The PDK used here is ASAP7 with modified .lib files: the timing, capacitance and power values were changed, while the .lef, .gds and wire RC files are unchanged. All results below are for the modified .lib, and differ from what the original PDK gives.

[config.mk]
export PLATFORM = asap7
export DESIGN_NAME = c3lib_ckmux4_sel_ctrl
export DESIGN_NICKNAME = d
export VERILOG_FILES = /design/src/rtl/c3lib_ckmux4_sel_ctrl_pkg.sv /design/src/rtl/c3lib_ckmux4_sel_ctrl.sv
export SDC_FILE = /design/constraint.sdc
export NUM_CORES = 1
export LEC_CHECK = 0
export ABC_AREA = 1
export BUFFER_PORTS_ARGS = -buffer_cell BUFx2_ASAP7_75t_R
export CORE_ASPECT_RATIO = 1.4
export CORE_MARGIN = 2.5
export CORE_UTILIZATION = 40
export CORNER = WC
export DETAILED_ROUTE_END_ITERATION = 6
export SLEW_MARGIN = 20
export SYNTH_ARGS = -nofsm -noshare
export SYNTH_HDL_FRONTEND = slang
export SYNTH_SLANG_ARGS = --single-unit
export WC_NLDM_LIB_FILES = /design/modified/asap7sc7p5t_AO_RVT_SS_nldm_211120.lib /design/modified/asap7sc7p5t_INVBUF_RVT_SS_nldm_220122.lib /design/modified/asap7sc7p5t_OA_RVT_SS_nldm_211120.lib /design/modified/asap7sc7p5t_SIMPLE_RVT_SS_nldm_211120.lib /design/modified/asap7sc7p5t_SEQ_RVT_SS_nldm_220123.lib
[constraint.sdc]
# times in ps, capacitances in fF
create_clock -name clk -period 330 [get_ports clk]
set_input_delay 16.5 -clock clk [delete_from_list [all_inputs] [get_ports clk]]
set_output_delay 16.5 -clock clk [all_outputs]
set_load 1 [all_outputs]
[src/rtl/c3lib_ckmux4_sel_ctrl_pkg.sv]
// Shared types for the c3lib 4:1 clock-mux select sequencer.
// Latency: n/a (types only).
// Backpressure: n/a (types only).
package c3lib_ckmux4_sel_ctrl_pkg;

   // Sequencer states: gate off, wait, switch select, let the mux settle, gate on.
   typedef enum logic [2:0] {
      IDLE     = 3'd0,
      GATE_OFF = 3'd1,
      SWITCH   = 3'd2,
      SETTLE   = 3'd3,
      GATE_ON  = 3'd4
   } ckmux_st_e;

   // Mux select, {s1,s0}.
   typedef logic [1:0] ckmux_sel_t;

endpackage

[src/rtl/c3lib_ckmux4_sel_ctrl.sv]
// Glitch-safe select sequencer for the c3lib 4:1 clock mux: gate off, switch s1/s0, settle, gate on.
// Latency: GATE_CYC+SETTLE_CYC+2 cycles from an accepted request to sel_done (1 cycle if already selected).
// Backpressure: requests are taken only while idle; busy requests are dropped, or with
//               C3LIB_CKMUX4_SEL_CTRL_QUEUE_EN defined, held in a one-deep newest-wins slot.
//
// Ports:
//   clk         always-on reference clock
//   rst_n       asynchronous active-low reset
//   sel_req     request strobe, sampled every cycle
//   sel_new     requested source {s1,s0}, valid with sel_req
//   sel_busy    high whenever the sequencer is not idle
//   sel_done    1-cycle pulse: requested source is live and gated on
//   sel_drop    1-cycle pulse: a request was discarded
//   cur_sel     select currently driven to the mux
//   s0, s1      mux select pins, mirror cur_sel
//   ck_gate_en  enable for the clock gate after the mux output
module c3lib_ckmux4_sel_ctrl
   import c3lib_ckmux4_sel_ctrl_pkg::*;
#(
   parameter ckmux_sel_t RST_SEL    = 2'b00,
   parameter int         GATE_CYC   = 4,
   parameter int         SETTLE_CYC = 8
) (
   input  logic       clk,
   input  logic       rst_n,
   input  logic       sel_req,
   input  logic [1:0] sel_new,
   output logic       sel_busy,
   output logic       sel_done,
   output logic       sel_drop,
   output logic [1:0] cur_sel,
   output logic       s0,
   output logic       s1,
   output logic       ck_gate_en
);

   localparam int CNT_MAX = (GATE_CYC > SETTLE_CYC) ? GATE_CYC : SETTLE_CYC;
   localparam int CNT_W   = $clog2(CNT_MAX + 1);
   localparam logic [CNT_W-1:0] GATE_LD   = CNT_W'(GATE_CYC - 1);
   localparam logic [CNT_W-1:0] SETTLE_LD = CNT_W'(SETTLE_CYC - 1);

   ckmux_st_e        state, state_nxt;
   logic [CNT_W-1:0] cnt, cnt_nxt;
   ckmux_sel_t       tgt, tgt_nxt;
   ckmux_sel_t       cur_sel_nxt;
   logic             startup, startup_nxt;
   logic             done_nxt, drop_nxt, gate_nxt, busy_nxt;

   // Request presented to the IDLE decision this cycle (external or replayed).
   logic             acc_vld;
   ckmux_sel_t       acc_sel;

`ifdef C3LIB_CKMUX4_SEL_CTRL_QUEUE_EN
   logic             pend_vld, pend_vld_nxt;
   ckmux_sel_t       pend_sel, pend_sel_nxt;
`endif

   assign s0 = cur_sel[0];
   assign s1 = cur_sel[1];

   always_comb begin
      state_nxt   = state;
      cnt_nxt     = cnt;
      tgt_nxt     = tgt;
      cur_sel_nxt = cur_sel;
      startup_nxt = startup;
      done_nxt    = 1'b0;
      drop_nxt    = 1'b0;
      acc_vld     = 1'b0;
      acc_sel     = sel_new;

`ifdef C3LIB_CKMUX4_SEL_CTRL_QUEUE_EN
      pend_vld_nxt = pend_vld;
      pend_sel_nxt = pend_sel;
      if (state == IDLE && pend_vld) begin
         // Pending request replays first; a same-cycle external request takes the slot.
         acc_vld      = 1'b1;
         acc_sel      = pend_sel;
         pend_vld_nxt = sel_req;
         if (sel_req) pend_sel_nxt = sel_new;
      end else if (state == IDLE) begin
         acc_vld = sel_req;
      end else if (sel_req) begin
         // Newest wins: an occupied slot is overwritten and its old request dropped.
         drop_nxt     = pend_vld;
         pend_vld_nxt = 1'b1;
         pend_sel_nxt = sel_new;
      end
`else
      acc_vld  = sel_req && (state == IDLE);
      drop_nxt = sel_req && (state != IDLE);
`endif

      case (state)
         IDLE: begin
            if (acc_vld) begin
               if (acc_sel != cur_sel) begin
                  state_nxt = GATE_OFF;
                  cnt_nxt   = GATE_LD;
                  tgt_nxt   = acc_sel;
               end else begin
                  done_nxt  = 1'b1;
               end
            end
         end
         GATE_OFF: begin
            if (cnt == '0) begin
               // Select is registered on entry so s1/s0 move in the SWITCH cycle.
               state_nxt   = SWITCH;
               cur_sel_nxt = tgt;
            end else begin
               cnt_nxt = cnt - CNT_W'(1);
            end
         end
         SWITCH: begin
            state_nxt = SETTLE;
            cnt_nxt   = SETTLE_LD;
         end
         SETTLE: begin
            if (cnt == '0) begin
               state_nxt = GATE_ON;
               // The post-reset gate-on is not the completion of any request.
               done_nxt  = !startup;
            end else begin
               cnt_nxt = cnt - CNT_W'(1);
            end
         end
         GATE_ON: begin
            state_nxt   = IDLE;
            startup_nxt = 1'b0;
         end
         default: begin
            state_nxt = IDLE;
         end
      endcase

      // Gate is open only while idle or in GATE_ON; outputs follow the next state.
      gate_nxt = (state_nxt == IDLE) || (state_nxt == GATE_ON);
      busy_nxt = (state_nxt != IDLE);
   end

   always_ff @(posedge clk or negedge rst_n) begin
      if (!rst_n) begin
         state      <= SETTLE;
         cnt        <= SETTLE_LD;
         tgt        <= RST_SEL;
         cur_sel    <= RST_SEL;
         startup    <= 1'b1;
         ck_gate_en <= 1'b0;
         sel_busy   <= 1'b1;
         sel_done   <= 1'b0;
         sel_drop   <= 1'b0;
      end else begin
         state      <= state_nxt;
         cnt        <= cnt_nxt;
         tgt        <= tgt_nxt;
         cur_sel    <= cur_sel_nxt;
         startup    <= startup_nxt;
         ck_gate_en <= gate_nxt;
         sel_busy   <= busy_nxt;
         sel_done   <= done_nxt;
         sel_drop   <= drop_nxt;
      end
   end

`ifdef C3LIB_CKMUX4_SEL_CTRL_QUEUE_EN
   always_ff @(posedge clk or negedge rst_n) begin
      if (!rst_n) begin
         pend_vld <= 1'b0;
         pend_sel <= RST_SEL;
      end else begin
         pend_vld <= pend_vld_nxt;
         pend_sel <= pend_sel_nxt;
      end
   end
`endif

endmodule
[asap7_excerpts/config.mk]
# Excerpt of asap7/config.mk
# A value set with ?= is a default, which the design's own settings replace.
export DONT_USE_CELLS          = *x1p*_ASAP7* *xp*_ASAP7*
export DONT_USE_CELLS          += SDF* ICG*
export PLACE_DENSITY ?= 0.60
export MIN_ROUTING_LAYER       ?= M2
export MIN_CLK_ROUTING_LAYER   ?= M4
export MAX_ROUTING_LAYER       ?= M7
[asap7_excerpts/tech.lef]
# Excerpt of asap7/lef/asap7_tech_1x_201209.lef
LAYER M2
  TYPE ROUTING ;
  DIRECTION HORIZONTAL ;
  WIDTH 0.018 ;
  PITCH 0.045 0.036 ;
END M2
LAYER M3
  TYPE ROUTING ;
  DIRECTION VERTICAL ;
  PITCH 0.036 ;
  WIDTH 0.018 ;
END M3
LAYER M4
  TYPE ROUTING ;
  DIRECTION HORIZONTAL ;
  PITCH 0.048 ;
  WIDTH 0.024 ;
END M4
LAYER M5
  TYPE ROUTING ;
  DIRECTION VERTICAL ;
  PITCH 0.048 ;
  WIDTH 0.024 ;
END M5
LAYER M6
  TYPE ROUTING ;
  DIRECTION HORIZONTAL ;
  PITCH 0.064 ;
  WIDTH 0.032 ;
END M6
LAYER M7
  TYPE ROUTING ;
  DIRECTION VERTICAL ;
  PITCH 0.064 ;
  WIDTH 0.032 ;
  TYPE ROUTING ;
  DIRECTION VERTICAL ;
END M7
# Excerpt of asap7/lef/asap7sc7p5t_28_R_1x_220121a.lef
SITE asap7sc7p5t
  CLASS CORE ;
  SIZE 0.054 BY 0.270 ;
END asap7sc7p5t
[asap7_excerpts/setRC.tcl]
# Excerpt of asap7/setRC.tcl
# kohm/um and fF/um, for estimates until the routed wires are extracted.
set_layer_rc -layer M2 -resistance 4.62311E-02 -capacitance 1.84542E-01
set_layer_rc -layer M3 -resistance 3.63251E-02 -capacitance 1.53955E-01
set_layer_rc -layer M4 -resistance 2.03083E-02 -capacitance 1.89434E-01
set_layer_rc -layer M5 -resistance 1.93005E-02 -capacitance 1.71593E-01
set_layer_rc -layer M6 -resistance 1.18619E-02 -capacitance 1.76146E-01
set_layer_rc -layer M7 -resistance 1.25311E-02 -capacitance 1.47030E-01
set_wire_rc -signal -resistance 3.23151E-02 -capacitance 1.73323E-01
set_wire_rc -clock -resistance 5.13971E-02 -capacitance 1.44549E-01
[asap7_excerpts/modified/cells.lib]
/* modified .lib (not the original values) */
/* An excerpt, not the whole library; the values are the modified ones that the flow read. Cells:
   for some kinds of gate, the type with the most instances after synthesis of the first run. It
   also covers part of the worst setup path after layout of the first run. Delay tables are given
   for some arcs of that path, cut to the rows and columns near its slews and loads. Further tables
   are examples, with their first few index points only. Units and nominal conditions, the same in
   each file, are given once. Other cells, attributes and tables are omitted. */
/* /design/modified/asap7sc7p5t_AO_RVT_SS_nldm_211120.lib (modified) */
library (asap7sc7p5t_AO_RVT_SS_nldm_211120) {
  delay_model : table_lookup;
  capacitive_load_unit (1,ff);
  leakage_power_unit : "1pW";
  time_unit : "1ps";
  voltage_unit : "1V";
  nom_voltage : 0.63;
  lu_table_template (delay_template_7x7_x1) {
    variable_1 : input_net_transition;
    variable_2 : total_output_net_capacitance;
  }
  cell (AO21x1_ASAP7_75t_R) {
    area : 0.08748;
    leakage_power () {
      value : 1707.26;
    }
    pin (Y) {
      direction : output;
      function : "(A1 * A2) + (B)";
      timing () {
        related_pin : "A1";
        timing_sense : positive_unate;
        timing_type : combinational;
        cell_rise (delay_template_7x7_x1) {
          index_1 ("5, 10");
          index_2 ("0.72, 1.44");
          values ( \
            "24.0398, 29.1553", \
            "25.27, 30.3885" \
          );
        }
      }
    }
    pin (A1) {
      direction : input;
      capacitance : 0.560812;
    }
    pin (A2) {
      direction : input;
      capacitance : 0.575795;
    }
    pin (B) {
      direction : input;
      capacitance : 0.576764;
    }
  }
}
/* /design/modified/asap7sc7p5t_INVBUF_RVT_SS_nldm_220122.lib (modified) */
library (asap7sc7p5t_INVBUF_RVT_SS_nldm_211120) {
  lu_table_template (delay_template_7x7_x1) {
    variable_1 : input_net_transition;
    variable_2 : total_output_net_capacitance;
  }
  power_lut_template (power_template_7x7_x1) {
    variable_1 : input_transition_time;
    variable_2 : total_output_net_capacitance;
  }
  cell (BUFx2_ASAP7_75t_R) {
    area : 0.0729;
    leakage_power () {
      value : 2093.35;
    }
    pin (Y) {
      direction : output;
      function : "A";
      timing () {
        related_pin : "A";
        timing_sense : positive_unate;
        timing_type : combinational;
        cell_rise (delay_template_7x7_x1) {
          index_1 ("5, 10");
          index_2 ("1.44, 2.88");
          values ( \
            "18.0613, 21.9816", \
            "19.4651, 23.4029" \
          );
        }
      }
    }
    pin (A) {
      direction : input;
      capacitance : 0.420395;
    }
  }
  cell (INVx1_ASAP7_75t_R) {
    area : 0.04374;
    leakage_power () {
      value : 516.225;
    }
    pin (Y) {
      direction : output;
      function : "!A";
      internal_power () {
        related_pin : "A";
        rise_power (power_template_7x7_x1) {
          index_1 ("5, 10");
          index_2 ("0.72, 1.44, 2.88");
          values ( \
            "0.0987548, 0.100279, 0.101363", \
            "0.0959317, 0.0981047, 0.0993822" \
          );
        }
      }
    }
    pin (A) {
      direction : input;
      capacitance : 0.515102;
    }
  }
  cell (INVx2_ASAP7_75t_R) {
    area : 0.05832;
    pin (Y) {
      direction : output;
      function : "!A";
      timing () {
        related_pin : "A";
        timing_sense : negative_unate;
        timing_type : combinational;
        cell_fall (delay_template_7x7_x1) {
          index_1 ("10, 20");
          index_2 ("1.44, 2.88, 5.76");
          values ( \
            "8.70635, 11.9606, 18.4371", \
            "11.6555, 15.4522, 21.9063" \
          );
        }
      }
    }
    pin (A) {
      direction : input;
      capacitance : 0.98733;
    }
  }
}
/* /design/modified/asap7sc7p5t_OA_RVT_SS_nldm_211120.lib (modified) */
library (asap7sc7p5t_OA_RVT_SS_nldm_211120) {
  lu_table_template (delay_template_7x7_x1) {
    variable_1 : input_net_transition;
    variable_2 : total_output_net_capacitance;
  }
  cell (OAI21x1_ASAP7_75t_R) {
    area : 0.11664;
    leakage_power () {
      value : 1050.07;
    }
    pin (Y) {
      direction : output;
      function : "(!A1 * !A2) + (!B)";
      timing () {
        related_pin : "A1";
        timing_sense : negative_unate;
        timing_type : combinational;
        cell_rise (delay_template_7x7_x1) {
          index_1 ("5, 10, 20");
          index_2 ("0.72, 1.44");
          values ( \
            "12.3919, 16.2264", \
            "13.5488, 17.3651", \
            "16.0297, 19.8556" \
          );
        }
      }
    }
    pin (A1) {
      direction : input;
      capacitance : 1.0488;
    }
    pin (A2) {
      direction : input;
      capacitance : 0.891854;
    }
    pin (B) {
      direction : input;
      capacitance : 1.19091;
    }
  }
}
/* /design/modified/asap7sc7p5t_SIMPLE_RVT_SS_nldm_211120.lib (modified) */
library (asap7sc7p5t_SIMPLE_RVT_SS_nldm_211120) {
  lu_table_template (delay_template_7x7_x1) {
    variable_1 : input_net_transition;
    variable_2 : total_output_net_capacitance;
  }
  power_lut_template (power_template_7x7_x1) {
    variable_1 : input_transition_time;
    variable_2 : total_output_net_capacitance;
  }
  cell (AND3x1_ASAP7_75t_R) {
    area : 0.08748;
    leakage_power () {
      value : 1341.94;
    }
    pin (Y) {
      direction : output;
      function : "(A * B * C)";
      timing () {
        related_pin : "A";
        timing_sense : positive_unate;
        timing_type : combinational;
        cell_rise (delay_template_7x7_x1) {
          index_1 ("5, 10");
          index_2 ("0.72, 1.44");
          values ( \
            "28.8031, 34.0428", \
            "29.8903, 35.0991" \
          );
        }
      }
    }
    pin (A) {
      direction : input;
      capacitance : 0.559641;
    }
    pin (B) {
      direction : input;
      capacitance : 0.521356;
    }
    pin (C) {
      direction : input;
      capacitance : 0.52055;
    }
  }
  cell (NAND2x2_ASAP7_75t_R) {
    area : 0.1458;
    leakage_power () {
      value : 1346.26;
    }
    pin (Y) {
      direction : output;
      function : "(!A) + (!B)";
      timing () {
        related_pin : "B";
        timing_sense : negative_unate;
        timing_type : combinational;
        cell_rise (delay_template_7x7_x1) {
          index_1 ("40, 80");
          index_2 ("2.88, 5.76");
          values ( \
            "36.6761, 48.9612", \
            "48.9821, 65.5294" \
          );
        }
      }
    }
    pin (A) {
      direction : input;
      capacitance : 1.6121;
    }
    pin (B) {
      direction : input;
      capacitance : 1.71985;
    }
  }
  cell (NOR2x1_ASAP7_75t_R) {
    area : 0.08748;
    leakage_power () {
      value : 1122.6;
    }
    pin (Y) {
      direction : output;
      function : "(!A * !B)";
      timing () {
        related_pin : "B";
        timing_sense : negative_unate;
        timing_type : combinational;
        cell_rise (delay_template_7x7_x1) {
          index_1 ("10, 20, 40, 80");
          index_2 ("0.72, 1.44");
          values ( \
            "9.17701, 12.4183", \
            "11.2294, 14.448", \
            "13.9354, 18.2661", \
            "17.2831, 22.979" \
          );
        }
      }
      internal_power () {
        related_pin : "B";
        rise_power (power_template_7x7_x1) {
          index_1 ("5, 10, 20");
          index_2 ("0.72, 1.44");
          values ( \
            "0.162947, 0.165319", \
            "0.158578, 0.161423", \
            "0.155054, 0.157368" \
          );
        }
      }
    }
    pin (A) {
      direction : input;
      capacitance : 0.761566;
    }
    pin (B) {
      direction : input;
      capacitance : 0.77408;
    }
  }
  cell (NOR3x1_ASAP7_75t_R) {
    area : 0.16038;
    pin (Y) {
      direction : output;
      function : "(!A * !B * !C)";
      timing () {
        related_pin : "A";
        timing_sense : negative_unate;
        timing_type : combinational;
        cell_fall (delay_template_7x7_x1) {
          index_1 ("20, 40");
          index_2 ("0.72, 1.44");
          values ( \
            "11.6574, 14.1919", \
            "15.4596, 18.9162" \
          );
        }
      }
    }
    pin (A) {
      direction : input;
      capacitance : 1.00169;
    }
    pin (B) {
      direction : input;
      capacitance : 0.970988;
    }
    pin (C) {
      direction : input;
      capacitance : 0.93444;
    }
  }
  cell (NOR3x2_ASAP7_75t_R) {
    area : 0.2916;
    pin (Y) {
      direction : output;
      function : "(!A * !B * !C)";
      timing () {
        related_pin : "A";
        timing_sense : negative_unate;
        timing_type : combinational;
        cell_fall (delay_template_7x7_x1) {
          index_1 ("40, 80");
          index_2 ("1.44, 2.88");
          values ( \
            "15.6645, 19.1027", \
            "21.1995, 25.9213" \
          );
        }
      }
    }
    pin (A) {
      direction : input;
      capacitance : 2.02779;
    }
    pin (B) {
      direction : input;
      capacitance : 1.9738;
    }
    pin (C) {
      direction : input;
      capacitance : 1.81457;
    }
  }
  cell (OR3x1_ASAP7_75t_R) {
    area : 0.08748;
    leakage_power () {
      value : 697.009;
    }
    pin (Y) {
      direction : output;
      function : "(A) + (B) + (C)";
      timing () {
        related_pin : "A";
        timing_sense : positive_unate;
        timing_type : combinational;
        cell_rise (delay_template_7x7_x1) {
          index_1 ("5, 10");
          index_2 ("0.72, 1.44");
          values ( \
            "19.8283, 24.8515", \
            "21.6259, 26.6738" \
          );
        }
      }
    }
    pin (A) {
      direction : input;
      capacitance : 0.593113;
    }
    pin (B) {
      direction : input;
      capacitance : 0.551775;
    }
    pin (C) {
      direction : input;
      capacitance : 0.552338;
    }
  }
  cell (TIEHIx1_ASAP7_75t_R) {
    area : 0.04374;
    leakage_power () {
      value : 1.23009;
    }
    pin (H) {
      direction : output;
      function : "1";
    }
  }
  cell (XNOR2x2_ASAP7_75t_R) {
    area : 0.16038;
    leakage_power () {
      value : 2033.58;
    }
    pin (Y) {
      direction : output;
      function : "(A * B) + (!A * !B)";
      timing () {
        related_pin : "A";
        timing_sense : positive_unate;
        timing_type : combinational;
        when : "B";
        cell_rise (delay_template_7x7_x1) {
          index_1 ("5, 10");
          index_2 ("1.44, 2.88");
          values ( \
            "22.5581, 26.7212", \
            "23.4943, 27.6589" \
          );
        }
      }
    }
    pin (A) {
      direction : input;
      capacitance : 1.01948;
    }
    pin (B) {
      direction : input;
      capacitance : 0.970434;
    }
  }
}
/* /design/modified/asap7sc7p5t_SEQ_RVT_SS_nldm_220123.lib (modified) */
library (asap7sc7p5t_SEQ_RVT_SS_nldm_220123) {
  lu_table_template (delay_template_7x7) {
    variable_1 : input_net_transition;
    variable_2 : total_output_net_capacitance;
  }
  power_lut_template (passive_power_template_7x1) {
    variable_1 : input_transition_time;
  }
  cell (DFFASRHQNx1_ASAP7_75t_R) {
    area : 0.37908;
    leakage_power () {
      value : 4364.79;
    }
    pin (QN) {
      direction : output;
      function : "IQN";
      timing () {
        related_pin : "CLK";
        timing_sense : non_unate;
        timing_type : rising_edge;
        cell_fall (delay_template_7x7) {
          index_1 ("20, 40");
          index_2 ("1.44, 2.88, 5.76, 11.52");
          values ( \
            "86.659, 99.584, 118.28, 148.021", \
            "92.9419, 105.876, 124.559, 154.331" \
          );
        }
      }
    }
    pin (CLK) {
      direction : input;
      capacitance : 0.438322;
      internal_power () {
        when : "(!D * !RESETN * !SETN * !QN)";
        rise_power (passive_power_template_7x1) {
          index_1 ("5, 10");
          values ( \
            "0.231372, 0.229659" \
          );
        }
      }
    }
    pin (D) {
      direction : input;
      capacitance : 0.533089;
    }
    pin (RESETN) {
      direction : input;
      capacitance : 0.711065;
    }
    pin (SETN) {
      direction : input;
      capacitance : 1.03667;
    }
    ff (IQN,IQNN) {
      clear : "!SETN";
      clocked_on : "CLK";
      next_state : "!D";
      preset : "!RESETN";
    }
  }
}
(results with the modified .lib)
Word level (Yosys, flattened, before mapping)
Cells that the tools add are included.

cells by class
  reductions and logical operators = 14
  add/sub/neg operators = 1
  muxes and demuxes = 13
  eq/ne operators = 9

operator list
  cell                 count
  $mux 3               4
  $mux 4               3
  $pmux 3 s4           1
  $pmux 4 s3           1
  $reduce_bool 3->1    3
  $eq 3x2->1 const B   2
  $eq 3x3->1 const B   2
  $logic_not 3->1      2
  $logic_not 4->1      1
  $ne 2x2->1 const B   2
  $reduce_and 4->1     1
  $sub 4x1->4 const B  1
  $eq 3x1->1 const B   1
  $mux 1               3
  $reduce_and 3->1     1
  $logic_and 1x1->1    2
  $ne 2x1->1 const B   1
  $ne 2x2->1           1
  $pmux 1 s2           1
  $reduce_and 2->1     1
  $reduce_or 2->1      1
  $logic_not 1->1      1
  $logic_or 1x1->1     1

storage, ports and cells
  input port bits = 5
  logic and storage cells = 46
  output and inout port bits = 8
  bits in registers = 16

Depth between registers and ports, before layout
Gate-level depths: netlist of the first run.

  depth in word-level cells = 6
  mapped depth = 8
  depth with buffers taken out = 8

Least setup slack after synthesis of the first run
OpenSTA, ideal clock, no wires.

  path type = reg2reg
  start point = reg state[0]
  end point = reg cnt[2]
  period minus slack after synthesis = 291.4 ps
  data arrival time = 261.2 ps
  library setup time = 30.2 ps
  required time = 299.8 ps
  path buffers = 0
  slack = 38.6 ps
  stages on the path, launching flop included = 8
  cells stage by stage = DFFASRHQNx1 -> NAND2x2 -> NOR2x2 -> INVx2 -> NOR2x2 -> NOR2x2 -> NOR2x1 -> NOR2x2

on the way
  longest elaborated chain between the ends = 4
  elaborated cells between the ends (all ways) = 12
  classes of those cells = eq/ne: 6; mux: 1; reduce/logical: 5

ends and longest elaborated chain
  item                                                                          line                          text
  start, declared                                                               c3lib_ckmux4_sel_ctrl.sv:42   ckmux_st_e state, state_nxt;
  start signal, assigned                                                        c3lib_ckmux4_sel_ctrl.sv:154  state <= state_nxt;
  $eq 3x2->1, or another cell as far along                                      c3lib_ckmux4_sel_ctrl.sv:94   case (state)
  $reduce_or 2->1 (no source line) / $logic_and 1x1->1 (equally long branches)  n/a
  $ne 2x2->1 (no source line) / $reduce_bool 3->1 (equally long branches)       n/a
  $reduce_and 4->1 (no source line)                                             n/a
  end signal, assigned                                                          c3lib_ckmux4_sel_ctrl.sv:155  cnt <= cnt_nxt;
  end, declared                                                                 c3lib_ckmux4_sel_ctrl.sv:43   logic [CNT_W-1:0] cnt, cnt_nxt;

Several ways; a longest one is shown, not always the timed one.
A chain may end at the register's enable or synchronous reset.

Worst setup path in the final report of the first run
  start point = reg cnt[0]
  end point = reg sel_busy

on the way
  longest elaborated chain between the ends = 4
  elaborated cells between the ends (all ways) = 5
  classes of those cells = mux: 3; reduce/logical: 2

ends and longest elaborated chain
  item                       line                                                        text
  $logic_not 4->1 *          c3lib_ckmux4_sel_ctrl.sv:107, c3lib_ckmux4_sel_ctrl.sv:120
  $mux 3 (on tied branches)  c3lib_ckmux4_sel_ctrl.sv:120, c3lib_ckmux4_sel_ctrl.sv:107
  $pmux 3 s4 *               c3lib_ckmux4_sel_ctrl.sv:94
  net state_nxt[0]           c3lib_ckmux4_sel_ctrl.sv:42
  $reduce_bool 3->1 *        c3lib_ckmux4_sel_ctrl.sv:139                                busy_nxt = (state_nxt != IDLE);
  net busy_nxt               c3lib_ckmux4_sel_ctrl.sv:47                                 logic done_nxt, drop_nxt, gate_nxt, busy_nxt;
  end signal, assigned       c3lib_ckmux4_sel_ctrl.sv:160                                sel_busy <= busy_nxt;
  end, declared              c3lib_ckmux4_sel_ctrl.sv:28                                 output logic sel_busy,

The timed path passes the listed nets; every way through them passes the cells marked *.

Use of the excerpt's cells after synthesis of the first run
instances and area
  cell             count  area (µm²)
  NOR2x1           29     2.537
  INVx1            21     0.919
  DFFASRHQNx1      16     6.065
  NOR3x1           8      1.283
  INVx2            4      0.233
  NAND2x2          3      0.437
  AO21x1           3      0.262
  XNOR2x2          2      0.321
  AND3x1           2      0.175
  BUFx2            2      0.146
  NOR3x2           1      0.292
  OAI21x1          1      0.117
  OR3x1            1      0.087
  TIEHIx1          1      0.044
  other types (6)  12     1.545
  total            106    14.463

Cell delays on the worst setup path of the routed design of the first run
Extracted parasitics: loads include the wires, and delays are computed at the effective capacitance, not at the whole load.

launch
  path type = reg2reg
  clock arrival at the launching flip-flop = 47.2 ps

arc by arc
  cell         timing arc  edges       input wire delay (ps)  input slew (ps)  fanout  load capacitance (fF)  arc delay (ps)  arrival at the output (ps)
  DFFASRHQNx1  CLK->QN     rise->fall  0.0                    32.9             4       3.90                   110.2           157.3
  NAND2x2      B->Y        fall->rise  0.3                    65.3             4       4.77                   54.2            211.8
  NOR3x2       A->Y        rise->fall  0.3                    66.9             3       2.84                   23.5            235.6
  NOR2x1       B->Y        fall->rise  0.3                    23.3             1       1.05                   13.2            249.1
  INVx2        A->Y        rise->fall  0.1                    16.6             5       5.66                   20.2            269.4
  NOR2x2       B->Y        fall->rise  0.4                    30.0             7       6.13                   23.6            293.4
  NOR3x1       A->Y        rise->fall  0.6                    36.5             1       1.18                   16.8            310.8
  INVx2        A->Y        fall->rise  0.1                    17.7             1       0.61                   9.9             320.9

end of the path
  data arrival time = 320.9 ps
  required time = 351.4 ps
  slack = 30.5 ps

(results with the modified .lib)
==> impl_metrics.yaml, run 1 <==
outcome:
  outcome: "finished clean"
power_and_ir_drop:
  power_uw: 240
  p_per_area_nw_per_um2: 13400
  p_leak_uw: 0.147
  vdd_drop_max_mv: 3.72
clocking:
  cts_resized: 0
  cts.htree.levels: 1
  cts_root_buf: "BUFx2"
  path_clk_slew_ps: 33
  ctsHoldBuffers: 3
  cts_tree: "done"
  cts-buffers-inserted: 3
  clk_path_buf_depth: 2
  cts_setup_buffers: 0
  clkLatencyLatePin_ps: 47
  cts_sinks: 16
setup_path:
  max_stage_delay_ps: 110
  path_common_cell: "INVx2"
  crit_type: "flop to flop"
  crit_chain: "NAND2x2, NOR3x2, NOR2x1, INVx2, NOR2x2, NOR3x1, INVx2"
  slowest_stage: "DFFASRHQNx1"
  crit_fanout: 7
  startpoint_type: "flop"
  rr_worst_depth: 7
  crit_path_end_kind: "flop"
  cp.arrival_ps: 321
  required_ps: 351
finish:
  synthToLayoutAreaGrowth_pct: 24.3
  fin_cells: 189
  nNetsFinal: 145
  num_antenna_cells: 0
  drive_above_1_share_pct: 29.5
  fill_cells: 191
placed_design:
  place_congestion: 0.455
  io_buffers: 12
  dp_hpwl_um: 186
  place_inst: 182
route:
  firstDrtPassIters: 2
  vias_per_cell: 4.34
  wire_per_inst_um: 1.21
  drc: 0
  routed-via-count: 820
  totalWireLength_um: 228
  drtAntennaViolNets: 0
  drt_iter0_drc: 17
flow_run:
  max-cap-violations: 0
sta:
  slew_headroom_pct: 70.4
  clock_skew_ps: 3.89
  hold_viol_final: 0
  setup_viol: 0
  report.final.slew_viol_count: 0
  period_share_pct: 90.8
  max_freq_ghz: 3.34
  setup-tns-final_ps: 0
  rsz0062_at_grt: "false"
  fin_crit_ps: 300
  worst_pin_slew_ps: 94.9
floorplan:
  fp.dieArea_um2: 122
  die_h_um: 12.1
  num_rows: 25
  num_io_pins: 13
  coreArea_um2: 33.9
  start_util_pct: 42.7
  die_x_um: 10.1
synthesis:
  yosysSeqAreaShare_pct: 41.9
  syn_avg_cell_area_um2: 0.136
  syn-cell-area_um2: 14.5
  netlist_instances: 106
  ys_types: 20
  ys_ff_latch: 16
  yosys_warnings: 1
global_route:
  grt_pass1_wl_um: 384
  grt_pass1_vias: 832
  global_route.overflow_total: 0
  grt_max_degree: 17
  grt_use_total_pct: 2.47
min_path:
  hold_path.class: "input port to async pin"
[cell usage after synthesis]
library cell | n | area, um2
INVx3 | 1 | 0.0729
NOR3x2 | 1 | 0.292
BUFx2 | 2 | 0.146
INVx2 | 4 | 0.233
OAI21x1 | 1 | 0.117
NOR3x1 | 8 | 1.28
NAND2x2 | 3 | 0.437
OA21x2 | 1 | 0.102
AND2x2 | 1 | 0.0875
XNOR2x2 | 2 | 0.321
OR3x1 | 1 | 0.0875
AO21x1 | 3 | 0.262
NAND2x1 | 1 | 0.0875
NOR2x2 | 7 | 1.02
NOR2x1 | 29 | 2.54
AND2x6 | 1 | 0.175
INVx1 | 21 | 0.919
AND3x1 | 2 | 0.175
TIEHIx1 | 1 | 0.0437
DFFASRHQNx1 | 16 | 6.07
[worst max-delay path, delay by kind of cell (launching register included)]
family                 cells  cell delay [ps]
buffers and inverters      2               30
flip-flops                 1              110
AND/OR/NAND/NOR            5              131
[cells in the final DEF, fill, tap and decap left out]
cell and count:
BUFx3 1, INVx1 21, AND2x6 1, NOR2x2 7
AND2x2 1, OAI21x1 1, AO21x1 3, OA21x2 1
INVx2 4, NOR3x1 8, BUFx2 18, OR3x1 1
TIEHIx1 16, DFFASRHQNx1 16, XNOR2x2 2, INVx3 1
NAND2x2 3, NOR3x2 1, AND3x1 2, BUFx6f 1
NAND2x1 1, NOR2x1 29
[power breakdown]
part           internal, uW  total [uW]  switching, uW  leakage [uW]
logic                  54.7         124           69.4        0.0996
registers              73.6        88.4           14.7        0.0410
clock network          13.2        27.4           14.2       0.00628
[layout make-up]
class	instances	area [um2]	share of cell area (%)
multi-input combinational	61	6.98	38.8
sequential	16	6.07	33.7
tap	50	1.46	8.11
inverter	26	1.22	6.81
timing repair buffer	16	1.18	6.57
tie	16	0.700	3.89
clock buffer	4	0.365	2.03
[state kept, by name (all words and copies together), names as in the netlist]
| register | cells |
|---|---|
| cnt | 4 |
| state | 3 |
| cur_sel | 2 |
| tgt | 2 |
| ck_gate_en | 1 |
| sel_busy | 1 |
| sel_done | 1 |
| sel_drop | 1 |
| startup | 1 |
[layer usage]
metal	up-vias	GRT usage, %	part of all wire [%]	wire length [um]
M1	354	-	-	-
M2	432	5.05	39	90
M3	26	4.88	50	115
M4	8	0.872	5.7	13
M5	0	1.20	3.1	7
M6	0	0	0	0
M7	-	0	0	0
[logic make-up (layout without fill, tap and decap cells)]
logic type | count (synthesis) | in the layout | synth area share [%]
buffers and inverters | 28 | 46 | 9.48
and+or+nand+nor | 54 | 54 | 42.7
other | 1 | 16 | 0.302
DFF | 16 | 16 | 41.9
xor gates and xnor gates | 2 | 2 | 2.22
AOI/OAI and AO/OA | 5 | 5 | 3.33
[final timing paths]
path	from	end	slack (ps)
max	cnt[0]	sel_busy	30
min	rst_n	tgt[1]	1
max reg2reg	cnt[0]	sel_busy	30
min reg2reg	tgt[0]	tgt[0]	82
max in group asynchronous	rst_n	cnt[2]	272
min in group clk	sel_req	sel_drop	10
[metrics by stage]
stage	area [um2]	hold slack, ps	worst slack, ps	utilization, %
6_report	18.0	1.48	30.5	53.0
5_1_grt	18.0	0.507	14.7	53.0
3_3_place_gp	17.4	30.1	40.6	51.3
4_1_cts	18.0	1.75	27.4	53.0
3_5_place_dp	17.4	30.5	33.8	51.3
2_1_floorplan	15.1	-22.5	38.6	-
Note: power is estimated with default switching activity, not from simulation.
==> inputs of run 2 (changes only) <==
--- a/config.mk
+++ b/config.mk
@@ -11,6 +11,7 @@
 export CORE_MARGIN = 2.5
 export CORE_UTILIZATION = 40
 export CORNER = WC
+export CTS_BUF_LIST = BUFx2_ASAP7_75t_R BUFx4_ASAP7_75t_R BUFx8_ASAP7_75t_R
 export DETAILED_ROUTE_END_ITERATION = 6
 export SLEW_MARGIN = 20
 export SYNTH_ARGS = -nofsm -noshare
(results with the modified .lib)
==> run 2 against run 1 <==
Compared with the run above: maximum frequency is 0.42% lower; worst setup slack got worse by 1.3 ps; die area stayed put; sequential power barely moved; hold slack better by 8.3 ps; clock power is 18% lower; largest cell class unchanged.
==> impl_metrics.yaml, run 2 (synthesis gave the netlist of run 1 again) <==
outcome:
  outcome: "finished clean"
route:
  wl_m4_um: 13
  routed-via-count: 824
  highest_layer: "M5"
  drtAntennaViolNets: 0
  vias_per_cell: 4.34
  firstDrtPassIters: 2
  wl_m2_um: 93
  totalWireLength_um: 230
  drt_iter0_drc: 20
  wire_per_inst_um: 1.21
  wl_m3_um: 115
  drc: 0
sta:
  slew_headroom_pct: 70.5
  rsz0062_at_grt: "false"
  setup_viol: 0
  max_freq_ghz: 3.32
  report.final.slew_viol_count: 0
  setup-tns-final_ps: 0
  worst_pin_slew_ps: 94.4
  clock_skew_ps: 4.38
  period_share_pct: 91.2
  hold_viol_final: 0
  fin_crit_ps: 301
floorplan:
  fp.dieArea_um2: 122
  die_h_um: 12.1
  num_io_pins: 13
  start_util_pct: 42.7
  coreArea_um2: 33.9
  num_rows: 25
  die_x_um: 10.1
clocking:
  clkLatencyLatePin_ps: 48
  cts-buffers-inserted: 3
  cts_tree: "done"
  cts_sinks: 16
  cts.htree.levels: 1
  path_clk_slew_ps: 34
  cts_root_buf: "BUFx2"
  clk_path_buf_depth: 2
  cts_setup_buffers: 0
setup_path:
  startpoint_type: "flop"
  crit_path_end_kind: "flop"
  crit_fanout: 7
  cp.arrival_ps: 322
  required_ps: 352
  crit_type: "flop to flop"
finish:
  reg_top3: "cnt: 4 flops, state: 3 flops"
  most-common-layout-cells: "NOR2x1, INVx1, BUFx2"
  synthToLayoutAreaGrowth_pct: 24.2
  layout_commonest_cell: "NOR2x1"
  top_register: "cnt"
  stdcell_area_um2: 18.0
  drive_above_1_share_pct: 30.0
  regArea_um2: 6.07
  largest_reg_flops: 4
  nNetsFinal: 146
  fill_cells: 193
  multi_input_area_um2: 6.98
  num_antenna_cells: 0
power_and_ir_drop:
  p_leak_uw: 0.145
  p_per_area_nw_per_um2: 13100
  vdd_drop_max_mv: 3.72
flow_run:
  max-cap-violations: 0
min_path:
  hold_path.class: "input port to flop"
placed_design:
  place_area_um2: 17.4
  dp_hpwl_um: 186
  place_congestion: 0.455
  io_buffers: 12
global_route:
  grt_use_total_pct: 2.51
  grt_pass1_wl_um: 386
  global_route.overflow_total: 0
  grt_pass1_vias: 828
  grt_max_degree: 17
run 2: cell types whose count changed in the layout (fill, tap and decap cells not counted):
| cell | delta |
|---|---|
| BUFx2 | +1 |
| BUFx6f | -1 |
| INVx2 | +1 |
run 2: final cells by class:
type | instances | share of cell area (%)
clock buffers | 3 | 1.22
clock inverters | 1 | 0.325
repair buffers | 17 | 6.98
multi-input cells | 61 | 38.9
flip-flops and latches | 16 | 33.8
inverters | 26 | 6.82
well taps | 50 | 8.12
tie cells | 16 | 3.90
run 2: report_power, final:
group,leakage [uW],switching [uW],internal (uW)
registers,0.0410,14.7,73.6
clock network,0.00366,14.6,7.84
logic,0.101,69.6,54.9
total,0.145,98.9,136
run 2: worst max-delay path, stage by stage (launching register included):
cell,delay (ps)
DFFASRHQNx1,111
NAND2x2,54
NOR3x2,24
NOR2x1,13
INVx2,20
NOR2x2,24
NOR3x1,17
INVx2,10
run 2: worst paths after layout:
kind	endpoint	slack [ps]	depth (start not counted)	start
setup / recovery	sel_busy	29	7	cnt[0]
hold / removal	sel_drop	10	4	sel_req
setup reg to reg	sel_busy	29	7	cnt[0]
hold reg to reg	tgt[0]	82	3	tgt[0]
max in group asynchronous	state[0]	256	4	rst_n
min in group asynchronous	tgt[1]	16	4	rst_n
run 2: stage by stage:
stage,util [%],std cells,total power [uW],setup slack [ps],hold WS (ps)
global placement,51.3,182,214,40.6,30.1
CTS,52.8,189,239,26.5,0.0171
finish,53.0,190,235,29.2,9.77
global route,53.0,190,248,15.2,7.38
floorplan,-,121,195,38.6,-22.5
detailed placement,51.3,182,215,33.8,30.5
run 2: layer usage:
metal / track usage, % / vias to the layer above
M1: - / 356
M2: 5.11 / 433
M3: 4.86 / 27
M4: 0.872 / 8
M5: 1.40 / 0
M6: 0 / 0
M7: 0 / -
run 2: timing repair:
item / CTS / global route
hold buffers: 3 / 1
endpoints found under the hold margin: 17 / 3
gates resized for setup: 0 / 0
setup endpoints to repair: 0 / 0
==> inputs of run 3 (changes only) <==
--- a/config.mk
+++ b/config.mk
@@ -5,7 +5,6 @@
 export SDC_FILE = /design/constraint.sdc
 export NUM_CORES = 1
 export LEC_CHECK = 0
-export ABC_AREA = 1
 export BUFFER_PORTS_ARGS = -buffer_cell BUFx2_ASAP7_75t_R
 export CORE_ASPECT_RATIO = 1.4
 export CORE_MARGIN = 2.5
@@ -13,7 +12,8 @@
 export CORNER = WC
 export CTS_BUF_LIST = BUFx2_ASAP7_75t_R BUFx4_ASAP7_75t_R BUFx8_ASAP7_75t_R
 export DETAILED_ROUTE_END_ITERATION = 6
-export SLEW_MARGIN = 20
+export PLACE_DENSITY = 0.6
+export SLEW_MARGIN = 25
 export SYNTH_ARGS = -nofsm -noshare
 export SYNTH_HDL_FRONTEND = slang
 export SYNTH_SLANG_ARGS = --single-unit
(results with the modified .lib)
==> run 3 against run 2 <==
Compared with the run above: hold slack got worse by 5.6 ps; flip-flop and latch count unchanged; sequential share of layout area increased by 4.3 points; first-iteration DRC count unchanged; critical path depth decreased by 3; combinational power about the same; synthesized cell count decreased by 22%; register-to-register slack improved by 7 ps; critical endpoint unchanged; non-clock buffer count increased by 7; count of clock-buffer cells in the layout unchanged; area after synthesis decreased by 13%.
==> impl_metrics.yaml, run 3 <==
sta:
  report.final.slew_viol_count: 0
  rsz0062_at_grt: "false"
  worst_pin_slew_ps: 90.8
  slew_headroom_pct: 71.6
  setup_viol: 0
  period_share_pct: 89.1
  fin_crit_ps: 294
  clock_skew_ps: 4.30
  layout_setup_ws_ps: 35.9
  max_freq_ghz: 3.40
  setup-tns-final_ps: 0
  hold_viol_final: 0
synthesis:
  yosysMostFrequentCell: "DFFASRHQNx1"
  syn_avg_cell_area_um2: 0.151
  ys_ff_latch: 16
  synthAdderAreaFrac_pct: 0
  synth_compound_area_share_pct: 18.7
  ys.flop_type: "DFFASRHQNx1"
  yosys.area.top_type: "DFFASRHQNx1"
  syn-cell-area_um2: 12.6
  yosys_warnings: 1
  synthTopCellsByArea: "DFFASRHQNx1, AND2x2, INVx1, AOI21x1, AO211x2"
  ys_top_cells_by_count: "DFFASRHQNx1, INVx1, AND2x2"
  synth_top_area_share_pct: 48.3
  ys_types: 23
  yosysSeqAreaShare_pct: 48.3
  yosys.area_share.simple_pct: 18.6
  yosys.area_share.xor_xnor_pct: 3.83
  netlist_instances: 83
  synth_comb_area_leader: "compound AO/OA/AOI/OAI gates"
  async_flop_share_pct: 100
placed_design:
  place_congestion: 0.466
  io_buffers: 12
  post-place-ws_ps: 38.1
  dp_hpwl_um: 182
clocking:
  clkLatencyLatePin_ps: 45
  cts_setup_buffers: 0
  cts_sinks: 16
  path_clk_slew_ps: 31
  cts_root_buf: "BUFx2"
  clk_path_buf_depth: 2
  cts-buffers-inserted: 3
  cts.htree.levels: 1
  cts_tree: "done"
power_and_ir_drop:
  p_per_area_nw_per_um2: 13900
  vdd_drop_max_mv: 4.89
  p_leak_uw: 0.139
floorplan:
  die_h_um: 11.6
  start_util_pct: 43.1
  num_rows: 23
  num_io_pins: 13
  coreArea_um2: 29.2
  fp.dieArea_um2: 113
  die_x_um: 9.74
finish:
  drive_above_1_share_pct: 39.0
  fill_cells: 179
  num_antenna_cells: 0
  synthToLayoutAreaGrowth_pct: 26.9
  nNetsFinal: 125
  reg_top3: "cnt: 4 flops, state: 3 flops"
  multi_input_area_um2: 5.16
  layout_commonest_cell: "BUFx2"
  regArea_um2: 6.07
  most-common-layout-cells: "BUFx2, DFFASRHQNx1, TIEHIx1"
  largest_reg_flops: 4
  top_register: "cnt"
route:
  totalWireLength_um: 218
  drtAntennaViolNets: 0
  wl_m2_um: 70
  wl_m4_um: 16
  vias_per_cell: 4.87
  firstDrtPassIters: 3
  wire_per_inst_um: 1.33
  drt_iter0_drc: 20
  routed-via-count: 799
  wl_m3_um: 120
  drc: 0
min_path:
  hold_path.class: "input port to async pin"
setup_path:
  required_ps: 353
  crit_type: "flop to flop"
  crit_fanout: 4
  rr_worst_depth: 4
  startpoint_type: "flop"
  cp.arrival_ps: 317
  crit_path_end_kind: "flop"
  worstReg2RegStart: "cur_sel[0]"
  cp-startpoint: "cur_sel[0]"
  rrSetupSlack_ps: 36
global_route:
  grt_max_degree: 17
  grt_pass1_vias: 800
  grt_use_total_pct: 2.48
  grt_pass1_wl_um: 361
  global_route.overflow_total: 0
outcome:
  outcome: "finished clean"
flow_run:
  max-cap-violations: 0
run 3: stage by stage:
stage | hold slack, ps | total power, uW | cells | area [um2] | utilization [%]
final | 4.16 | 222 | 164 | 16.0 | 54.7
after global routing | 2.06 | 232 | 164 | 16.0 | 54.7
after floorplan | -22.5 | 185 | 98 | 13.2 | -
after detailed placement | 30.9 | 203 | 156 | 15.4 | 52.7
after CTS | 4.91 | 224 | 164 | 16.0 | 54.7
after global placement | 30.0 | 202 | 156 | 15.4 | 52.7
run 3: timing repair:
item	CTS	global route
endpoints found under the setup margin	0	0
hold buffers	5	0
endpoints found under the hold margin	19	0
resized for setup	0	0
run 3: path summary, 6_finish.rpt:
check	to
worst max-delay path	sel_busy
worst min-delay path	cnt[3]
worst max register to register	sel_busy
worst min register to register	startup
max in group asynchronous	startup
min in group clk	sel_drop
run 3: worst max-delay path, stage by stage (launching register included):
cell and delay, ps:
DFFASRHQNx1 104, XOR2x2 41, AO21x1 45, NAND2x1 45, AND2x2 35
run 3: cell type report:
type,count,share of cell area [%]
sequential,16,38.0
multi-input combinational,45,32.4
timing repair buffer,24,11.6
tap,46,8.41
tie,16,4.39
inverter,14,3.84
clock buffer,3,1.37
run 3: where the power goes:
part           switching, uW  leakage, uW  internal [uW]  total, uW
Sequential              9.65       0.0420           69.5       79.2
Clock                   12.8      0.00314           7.23       20.0
Combinational           51.1       0.0934           71.3        123
run 3: logic make-up (layout without fill, tap and decap cells):
family / Yosys count / count (layout)
DFF: 16 / 16
AOI/OAI and AO/OA: 19 / 19
buffers and inverters: 21 / 41
other: 1 / 16
and+or+nand+nor: 23 / 23
xor gates and xnor gates: 3 / 3
run 3: routing by layer:
layer / share of wire, % / up-vias / track usage (%)
M1: - / 320 / -
M2: 32 / 439 / 3.99
M3: 55 / 28 / 5.42
M4: 7.3 / 12 / 1.25
M5: 5.0 / 0 / 1.39
M6: 0 / 0 / 0
M7: 0 / - / 0
